## src/rtl/dmem_arbiter.sv

```systemverilog
// dmem_arbiter: shares the single-port image/data memory between the capture
// path (highest priority, write-only), the NN core (read-only) and the host
// bridge (read/write). A frame-lock FSM guards the image region so that the
// NN never reads a partial frame and the host never overwrites a pending one.
module dmem_arbiter #(
  parameter int ADDR_W    = 7,
  parameter int DATA_W    = 256,
  parameter int IMG_WORDS = 50
) (
  input  logic              pxlclk,
  input  logic              rst_n,
  input  logic              cap_wren,
  input  logic [ADDR_W-1:0] cap_addr,
  input  logic [DATA_W-1:0] cap_data,
  input  logic              cap_done,
  input  logic              nn_req,
  input  logic [ADDR_W-1:0] nn_addr,
  output logic              nn_gnt,
  output logic              nn_rvalid,
  input  logic              nn_img_release,
  input  logic              host_req,
  input  logic              host_we,
  input  logic [ADDR_W-1:0] host_addr,
  input  logic [DATA_W-1:0] host_wdata,
  output logic              host_gnt,
  output logic              host_rvalid,
  output logic [DATA_W-1:0] rd_data,
  output logic              mem_wren,
  output logic              mem_rden,
  output logic [ADDR_W-1:0] mem_addr,
  output logic [DATA_W-1:0] mem_wdata,
  input  logic [DATA_W-1:0] mem_rdata,
  output logic              img_ready,
  output logic              cap_overrun
);

  localparam logic [ADDR_W-1:0] IMG_LIM = ADDR_W'(IMG_WORDS);
  localparam int STAGES = 2;

  typedef enum logic [1:0] {S_IDLE, S_CAPT, S_READY} state_e;
  typedef enum logic [1:0] {T_NONE, T_NN, T_HOST}    tag_e;

  state_e              state_q, state_d;
  logic                rr_host_q, rr_host_d;   // 1: host wins the next tie
  logic                ovr_q, ovr_d;
  logic                rdy_q;
  logic                wren_q, wren_d, rden_q, rden_d;
  logic [ADDR_W-1:0]   addr_q, addr_d;
  logic [DATA_W-1:0]   wdata_q, wdata_d;
  tag_e                tag_pipe_q [STAGES];
  tag_e                tag_in;
  logic                nn_rv_q, host_rv_q;
  logic [DATA_W-1:0]   rd_data_q;

  logic cap_take, nn_elig, host_elig, nn_g, host_g;

  // Eligibility and single-cycle arbitration; capture always takes the slot
  // unless a finished frame is still locked.
  always_comb begin
    cap_take  = cap_wren && (state_q != S_READY);
    nn_elig   = nn_req && !((state_q == S_CAPT) && (nn_addr < IMG_LIM));
    host_elig = host_req && !(host_we && (host_addr < IMG_LIM) && (state_q != S_IDLE));
    nn_g      = 1'b0;
    host_g    = 1'b0;
    if (!cap_take) begin
      if (nn_elig && host_elig) begin
        nn_g   = !rr_host_q;
        host_g = rr_host_q;
      end else begin
        nn_g   = nn_elig;
        host_g = host_elig;
      end
    end
    rr_host_d = rr_host_q;
    if (nn_g)        rr_host_d = 1'b1;
    else if (host_g) rr_host_d = 1'b0;
  end

  // Next memory command and read tag; address/data hold when nothing issues.
  always_comb begin
    wren_d  = 1'b0;
    rden_d  = 1'b0;
    addr_d  = addr_q;
    wdata_d = wdata_q;
    tag_in  = T_NONE;
    if (cap_take) begin
      wren_d  = 1'b1;
      addr_d  = cap_addr;
      wdata_d = cap_data;
    end else if (host_g && host_we) begin
      wren_d  = 1'b1;
      addr_d  = host_addr;
      wdata_d = host_wdata;
    end else if (host_g) begin
      rden_d  = 1'b1;
      addr_d  = host_addr;
      tag_in  = T_HOST;
    end else if (nn_g) begin
      rden_d  = 1'b1;
      addr_d  = nn_addr;
      tag_in  = T_NN;
    end
  end

  // Frame-lock FSM next state and sticky overrun flag.
  always_comb begin
    state_d = state_q;
    ovr_d   = ovr_q;
    case (state_q)
      S_IDLE:  if (cap_wren)       state_d = S_CAPT;
      S_CAPT:  if (cap_done)       state_d = S_READY;
      S_READY: if (nn_img_release) state_d = S_IDLE;
      default:                     state_d = S_IDLE;
    endcase
    if (cap_wren && (state_q == S_READY)) ovr_d = 1'b1;
  end

  // Control state, memory command register and read-return pipeline.
  always_ff @(posedge pxlclk or negedge rst_n) begin
    if (!rst_n) begin
      state_q       <= S_IDLE;
      rr_host_q     <= 1'b0;
      ovr_q         <= 1'b0;
      rdy_q         <= 1'b0;
      wren_q        <= 1'b0;
      rden_q        <= 1'b0;
      addr_q        <= '0;
      wdata_q       <= '0;
      tag_pipe_q[0] <= T_NONE;
      tag_pipe_q[1] <= T_NONE;
      nn_rv_q       <= 1'b0;
      host_rv_q     <= 1'b0;
      rd_data_q     <= '0;
    end else begin
      state_q       <= state_d;
      rr_host_q     <= rr_host_d;
      ovr_q         <= ovr_d;
      rdy_q         <= (state_d == S_READY);
      wren_q        <= wren_d;
      rden_q        <= rden_d;
      addr_q        <= addr_d;
      wdata_q       <= wdata_d;
      tag_pipe_q[0] <= tag_in;
      tag_pipe_q[1] <= tag_pipe_q[0];
      nn_rv_q       <= (tag_pipe_q[1] == T_NN);
      host_rv_q     <= (tag_pipe_q[1] == T_HOST);
      rd_data_q     <= mem_rdata;
    end
  end

  assign nn_gnt      = nn_g;
  assign host_gnt    = host_g;
  assign nn_rvalid   = nn_rv_q;
  assign host_rvalid = host_rv_q;
  assign rd_data     = rd_data_q;
  assign mem_wren    = wren_q;
  assign mem_rden    = rden_q;
  assign mem_addr    = addr_q;
  assign mem_wdata   = wdata_q;
  assign img_ready   = rdy_q;
  assign cap_overrun = ovr_q;

endmodule

```

## config.mk

```make
export PLATFORM = asap7
export DESIGN_NAME = dmem_arbiter
export DESIGN_NICKNAME = d
export VERILOG_FILES = /design/src/rtl/dmem_arbiter.sv
export SDC_FILE = /design/constraint.sdc
export NUM_CORES = 1
export LEC_CHECK = 0
export ABC_AREA = 1
export BUFFER_PORTS_ARGS = -buffer_cell BUFx4_ASAP7_75t_R
export CAP_MARGIN = 10
export CORE_AREA = 1 1 44.3 44.5
export CORNER = BC
export CTS_CLUSTER_DIAMETER = 50
export DETAILED_ROUTE_END_ITERATION = 7
export DIE_AREA = 0 0 45.3 45.5
export GPL_ROUTABILITY_DRIVEN = 0
export MAX_ROUTING_LAYER = M5
export RECOVER_POWER = 50
export SETUP_SLACK_MARGIN = 10.0
export SYNTH_ARGS = -nofsm -noshare
export SYNTH_HDL_FRONTEND = slang
export SYNTH_SLANG_ARGS = --single-unit
```

## constraint.sdc

```tcl
# times in ps, capacitances in fF
create_clock -name pxlclk -period 270 [get_ports pxlclk]
set_input_delay 13.5 -clock pxlclk [delete_from_list [all_inputs] [get_ports pxlclk]]
set_output_delay 13.5 -clock pxlclk [all_outputs]
set_load 1 [all_outputs]
```

# Word level (Yosys, flattened, before mapping)
# Index checks and enable logic that the tools add are counted.
dict set report totals {
  ff_bits 532
  latch_bits 0
  ramBits 0
  romBits 0
  inputBits 797
  word_cells 64
  n_memories 0
}
dict set report op_classes {
  n_addsub 0
  mul 0
  div_mod_pow 0
  n_lt_le_gt_ge 2
  n_eq_ne 6
  n_shift 0
  muxes 26
  n_bitwise 0
  reduce_logical 17
}
# op count
set ops {}
lappend ops {{$mux W256} 2}
lappend ops {{$mux W7} 4}
lappend ops {{$lt A7 B6 Y1 const B} 2}
lappend ops {{$mux W1} 13}
lappend ops {{$mux W2} 6}
lappend ops {{$logic_and A1 B1 Y1} 9}
lappend ops {{$eq A2 B2 Y1 const B} 3}
lappend ops {{$pmux W2 S3} 1}
lappend ops {{$reduce_bool A2 Y1} 3}
lappend ops {{$eq A2 B1 Y1 const B} 2}
lappend ops {{$reduce_bool A4 Y1} 1}
lappend ops {{$logic_not A1 Y1} 3}
lappend ops {{$logic_not A2 Y1} 1}
lappend ops {{$ne A2 B2 Y1 const B} 1}

# Logic depth before layout (Yosys ltp)
dict set report logic_depth {
  ltp_word 12
  mapped_depth 11
}

# Least setup slack after synthesis
# OpenSTA, ideal clock, no wires.
dict set report synth_timing {
  kind {reg-to-reg}
  start {reg state_q[0]}
  end {reg wdata_q[226], in the netlist mem_wdata[226]}
  setup_ps 15.1
  arrival_time_ps 230.6
  t_required_ps 254.9
  setup_slack_ps 24.3
  path_stages_with_launch 10
  path_buffers 2
  period_less_slack_ps 245.7
  path_cell_list {DFFASRHQNx1 NAND2x1 NAND2x1 OAI21x1 NOR2x2 NAND3x2 BUFx3 BUFx2 NAND3x1 NAND2x1}
}
dict set report synth_between {
  elab_chain_cells 9
}
# item line
set synth_rtl {}
lappend synth_rtl {{from (decl)} 43} ;# state_e state_q, state_d;
lappend synth_rtl {{from (signal assigned)} 135} ;# state_q <= state_d;
lappend synth_rtl {{$eq A2 B1 Y1 / $reduce_bool A2 Y1 (equally long branches)} {61, 62}}
lappend synth_rtl {{$logic_and A1 B1 Y1 (on tied branches)} {61, 62}}
lappend synth_rtl {{$logic_not A1 Y1 (on tied branches)} {61, 62}}
lappend synth_rtl {{$logic_and A1 B1 Y1 (on tied branches)} {61, 62}}
lappend synth_rtl {{$logic_and A1 B1 Y1} 66} ;# if (nn_elig && host_elig) begin
lappend synth_rtl {{$mux W1} 66}
lappend synth_rtl {{$mux W1} 65} ;# if (!cap_take) begin
lappend synth_rtl {{$logic_and A1 B1 Y1} 90} ;# end else if (host_g && host_we) begin
lappend synth_rtl {{$reduce_bool A2 Y1 (no source line)} --}
lappend synth_rtl {{to (signal assigned)} 142} ;# wdata_q <= wdata_d;
lappend synth_rtl {{to (decl)} 49} ;# logic [DATA_W-1:0] wdata_q, wdata_d;
# Parallel ways exist; a longest one is shown, timed or not.
# A chain may end at the register's enable or synchronous reset.

==> Flow_metrics.wiki <==
{| class="wikitable"
! Metric !! Value
|-
| Total net switching power || a little under 5 mW
|-
| Cell Chain, Critical Path || OA21x2 > BUFx3 > BUFx6f > BUFx12f > BUFx6f > AND2x2 > AO21x1 > NAND2x1 > NAND2x1
|-
| Actual slew at the worst max-slew pin || between 200 and 300 ps
|-
| Final HPWL from detailed placement || 13400 um
|-
| Power Internal || ~9 mW
|-
| Source-to-sink clock delay at the later pin of the worst-skew pair || 83 ps
|-
| Register clock-pin slew on the reported worst setup and hold paths || approximately 17 ps
|-
| Share of synthesized cell area in and, or, nand and nor gates || 29.9%
|-
| Number of H-tree levels || 1
|-
| WS Path Type || reg -> reg
|-
| Peak per-stage delay on the critical path || 58 ps
|-
| Vias per std cell || around 6
|-
| Number of inserted filler cells in the final layout || between 7000 and 8000
|-
| Inserted Clock Buffers || 30
|-
| Sequential standard cell area || 201 um2
|-
| Violations in the final reports || hold timing, setup timing
|-
| Max Root-Sink Buffers || 3
|-
| Top delay family on crit path || buffers and inverters
|-
| Data arrival at the endpoint of the critical path || approximately 350 ps
|-
| Fraction of the mapped netlist area in compound gates || slightly above 7%
|-
| Critical Path Sink Type || register
|-
| Reg2Reg Depth || 9
|-
| Number of cells on the critical path || 9
|-
| Register area share after synthesis || a little over half
|-
| Worst hold path stage count || 5
|-
| Unique masters post-synth || 22
|-
| Cells taking the most area after synthesis || DFFASRHQNx1_ASAP7_75t_R 53%, NAND2x1_ASAP7_75t_R 12%, NAND3x1_ASAP7_75t_R 11%
|-
| Placement row count || 160
|-
| Accumulated negative setup slack || -678 ps
|-
| P per Cell Area || roughly 19000 mW/mm2
|-
| Wire length of the first global-routing pass || about 23000 um
|-
| Proportion of power drawn by combinational gates || ~52%
|-
| WHS || -31.2 ps
|-
| Number of global-route vias before repair || 33672
|-
| Via count || 42627
|-
| Critical path's slowest cell || DFFASRHQNx1_ASAP7_75t_R
|-
| Number of optimization iterations in the first detailed-route pass || 6
|-
| Routed length on M4 || ~2600 um
|-
| Async SR Flop Fraction || 100%
|-
| Total global-route track usage || ~12%
|-
| Clock Power Share || about a fifth
|-
| Antenna Cells || 0
|-
| Relative contribution of sequential cells to total power || between 20 and 30%
|-
| Leakage power total || around 420 nW
|-
| Remaining antenna violation count || 0
|-
| Buf+Inv Stages, Crit Path || 4
|-
| Overall power || 13.9 mW
|-
| Combinational family with the most area after synthesis || simple AND/OR/NAND/NOR gates
|-
| Post-Syn Area || between 300 and 400 um2
|-
| Setup repair after global routing missed its margin || yes
|-
| Type of element launching the critical path || register
|-
| TritonCTS clock tree || done
|-
| Starting density of the core || around a fifth
|-
| Switching part of the total || approximately a third
|-
| Core area || about 0.0019 mm2
|-
| Final global-route overflow total || 0
|-
| Die W || roughly 45 um
|-
| Xor-xnor portion of the synthesized cell area || 0%
|-
| Count of port buffers added during placement || 1323
|-
| Count of final setup violators || roughly 130
|-
| Final Hold Violating Endpoints || 264
|-
| Clock sinks || around 530
|-
| Die ar. || a little over 0.002 mm2
|-
| Max-slew violation count || 0
|-
| Most instantiated flip-flop cell in the synthesis netlist || DFFASRHQNx1_ASAP7_75t_R
|-
| Final layout net count || about 7500
|-
| Share of the cycle needed by the critical path after routing || 106%
|-
| Worst slack at placement || ~12 ps
|-
| Remaining design rule violation count || 0
|-
| Upper clock frequency limit || roughly 3.5 GHz
|-
| Area share of the largest cell type after synthesis || roughly 53%
|-
| Iter 0 DRT Violations || roughly 720
|-
| Routed length per instance || approximately 2.7 um
|-
| Mean cell area of the mapped netlist || 0.145 um2
|-
| Adder-cell area share of the yosys netlist || 0%
|-
| R2R Path Start || img_ready
|-
| Clock root cell || BUFx16f_ASAP7_75t_R
|-
| Worst rel slew slack || 14.7%
|-
| VDD IR max || between 10 and 15 mV
|-
| I/O Pins || 1324
|-
| Ratio of cells with drive above 1 in the final layout || approximately three fifths
|-
| Total number of yosys warnings || 1
|-
| Worst setup path start || img_ready
|-
| Worst Path Required || ~330 ps
|-
| Combined area of the multi-input logic cells || about 140 um2
|-
| Vert. Die Dim || between 40 and 50 um
|-
| M3 wirelength from detailed routing || ~9000 um
|-
| Layout Skew || between 20 and 25 ps
|-
| Status || finished, violations left
|-
| Area growth syn-to-layout || 97.9%
|-
| Final setup margin || -15.7 ps
|-
| Pin count of the biggest net entering global routing || 72
|-
| Total length of routed wires || around 19000 um
|-
| M2 routed wirelength after detailed routing || 5940 um
|-
| Min cycle time layout || 286 ps
|-
| Critical hold path startpoint || host_addr[0]
|-
| Post-synthesis instance total || between 2000 and 3000
|-
| Final std cells w/o fill || 7123
|-
| Count of maximum capacitance violations || 0
|-
| Placed insts || around 4800
|-
| Largest driver fanout on the critical path || 40
|-
| Seq cells post-synth || approximately 530
|-
| Class of the worst hold path || in -> reg
|-
| Cell accounting for the most synthesized area || DFFASRHQNx1_ASAP7_75t_R
|}
==> registers in the layout (all words and copies together) (netlist names) <==
register and flops:
mem_wren 1, state_q 1, rr_host_q 1, img_ready 1, cap_overrun 1, mem_wdata 256, nn_rvalid 1, mem_addr 7
tag_pipe_q 4, host_rvalid 1, rd_data 256, mem_rden 1
==> worst reg2reg max path: cells and delay by family, from the launching register on <==
kind,cells,stage delay [ps]
flops,1,58
compound gates,2,53
simple gates,3,66
buf+inv,4,89
==> layer usage <==
layer | share of wire (%) | up-vias | global-route usage [%]
M2 | 31 | 22458 | 19.3
M4 | 14 | 924 | 3.95
M7 | 0 | - | -
M1 | - | 15332 | -
M3 | 47 | 3913 | 18.4
M5 | 8.2 | 0 | 4.19
M6 | 0 | 0 | -
==> worst paths after layout <==
kind / end / slack, ps
min reg2reg: tag_pipe_q[0] / 24
max in group asynchronous: mem_wdata[124] / 78
min: mem_addr[0] / -31
max: mem_wdata[200] / -16
max reg2reg: mem_wdata[200] / -16
min in group asynchronous: mem_wdata[168] / 25
==> layout make-up <==
cell class | count | share of cell area [%]
tap | 401 | 1.57
sequential | 531 | 27.0
timing repair buffer | 3685 | 43.4
tie | 531 | 3.12
clock inverter | 17 | 0.354
multi-input combinational | 1359 | 19.3
clock buffer | 38 | 1.93
inverter | 561 | 3.30
==> cells in the mapped netlist, types with 2 or more instances <==
cell,count
AND2x2_ASAP7_75t_R,257
AO21x1_ASAP7_75t_R,265
AO22x1_ASAP7_75t_R,2
AOI21x1_ASAP7_75t_R,10
BUFx2_ASAP7_75t_R,136
BUFx3_ASAP7_75t_R,7
DFFASRHQNx1_ASAP7_75t_R,531
INVx1_ASAP7_75t_R,560
NAND2x1_ASAP7_75t_R,526
NAND3x1_ASAP7_75t_R,263
NAND3x2_ASAP7_75t_R,2
NOR2x1_ASAP7_75t_R,8
NOR3x1_ASAP7_75t_R,2
OA21x2_ASAP7_75t_R,2
OAI21x1_ASAP7_75t_R,18
==> cell usage in the layout (no fill, tap or decap), types with 29 or more instances in the layout <==
master / count
AND2x2_ASAP7_75t_R: 253
AO21x1_ASAP7_75t_R: 265
BUFx12f_ASAP7_75t_R: 45
BUFx2_ASAP7_75t_R: 2180
BUFx24_ASAP7_75t_R: 29
BUFx3_ASAP7_75t_R: 63
BUFx4_ASAP7_75t_R: 1324
BUFx6f_ASAP7_75t_R: 57
DFFASRHQNx1_ASAP7_75t_R: 531
INVx1_ASAP7_75t_R: 558
NAND2x1_ASAP7_75t_R: 503
NAND3x1_ASAP7_75t_R: 247
TIEHIx1_ASAP7_75t_R: 531
==> power by group through the flow <==
stage,Sequential (mW),Combinational (mW),Clock [mW]
after floorplan,3.86,3.30,0
after global placement,3.89,5.89,0
after detailed placement,3.89,5.90,0
after CTS,3.83,6.43,2.90
after global routing,3.86,7.49,2.96
final,3.83,7.18,2.85
==> what timing repair did <==
item	in CTS	in global routing
gates resized for setup	71	127
hold endpoints to repair	959	522
hold buffers	980	1189
setup buffers	20	42
endpoints found under the setup margin	157	258
cloned	6	16
pin swaps	9	27
==> logic make-up after synthesis <==
group,Yosys count
DFF,531
and+or+nand+nor,1061
buffers and inverters,705
AOI/OAI and AO/OA,298
other,1
==> stage by stage <==
step | instance area, um2 | utilization (%)
after floorplan | 399 | -
after global placement | 549 | 29.4
final | 745 | 39.9
after global routing | 745 | 39.9
after detailed placement | 549 | 29.4
after CTS | 644 | 34.4
No activity file was read; power rests on OpenSTA's default activity.
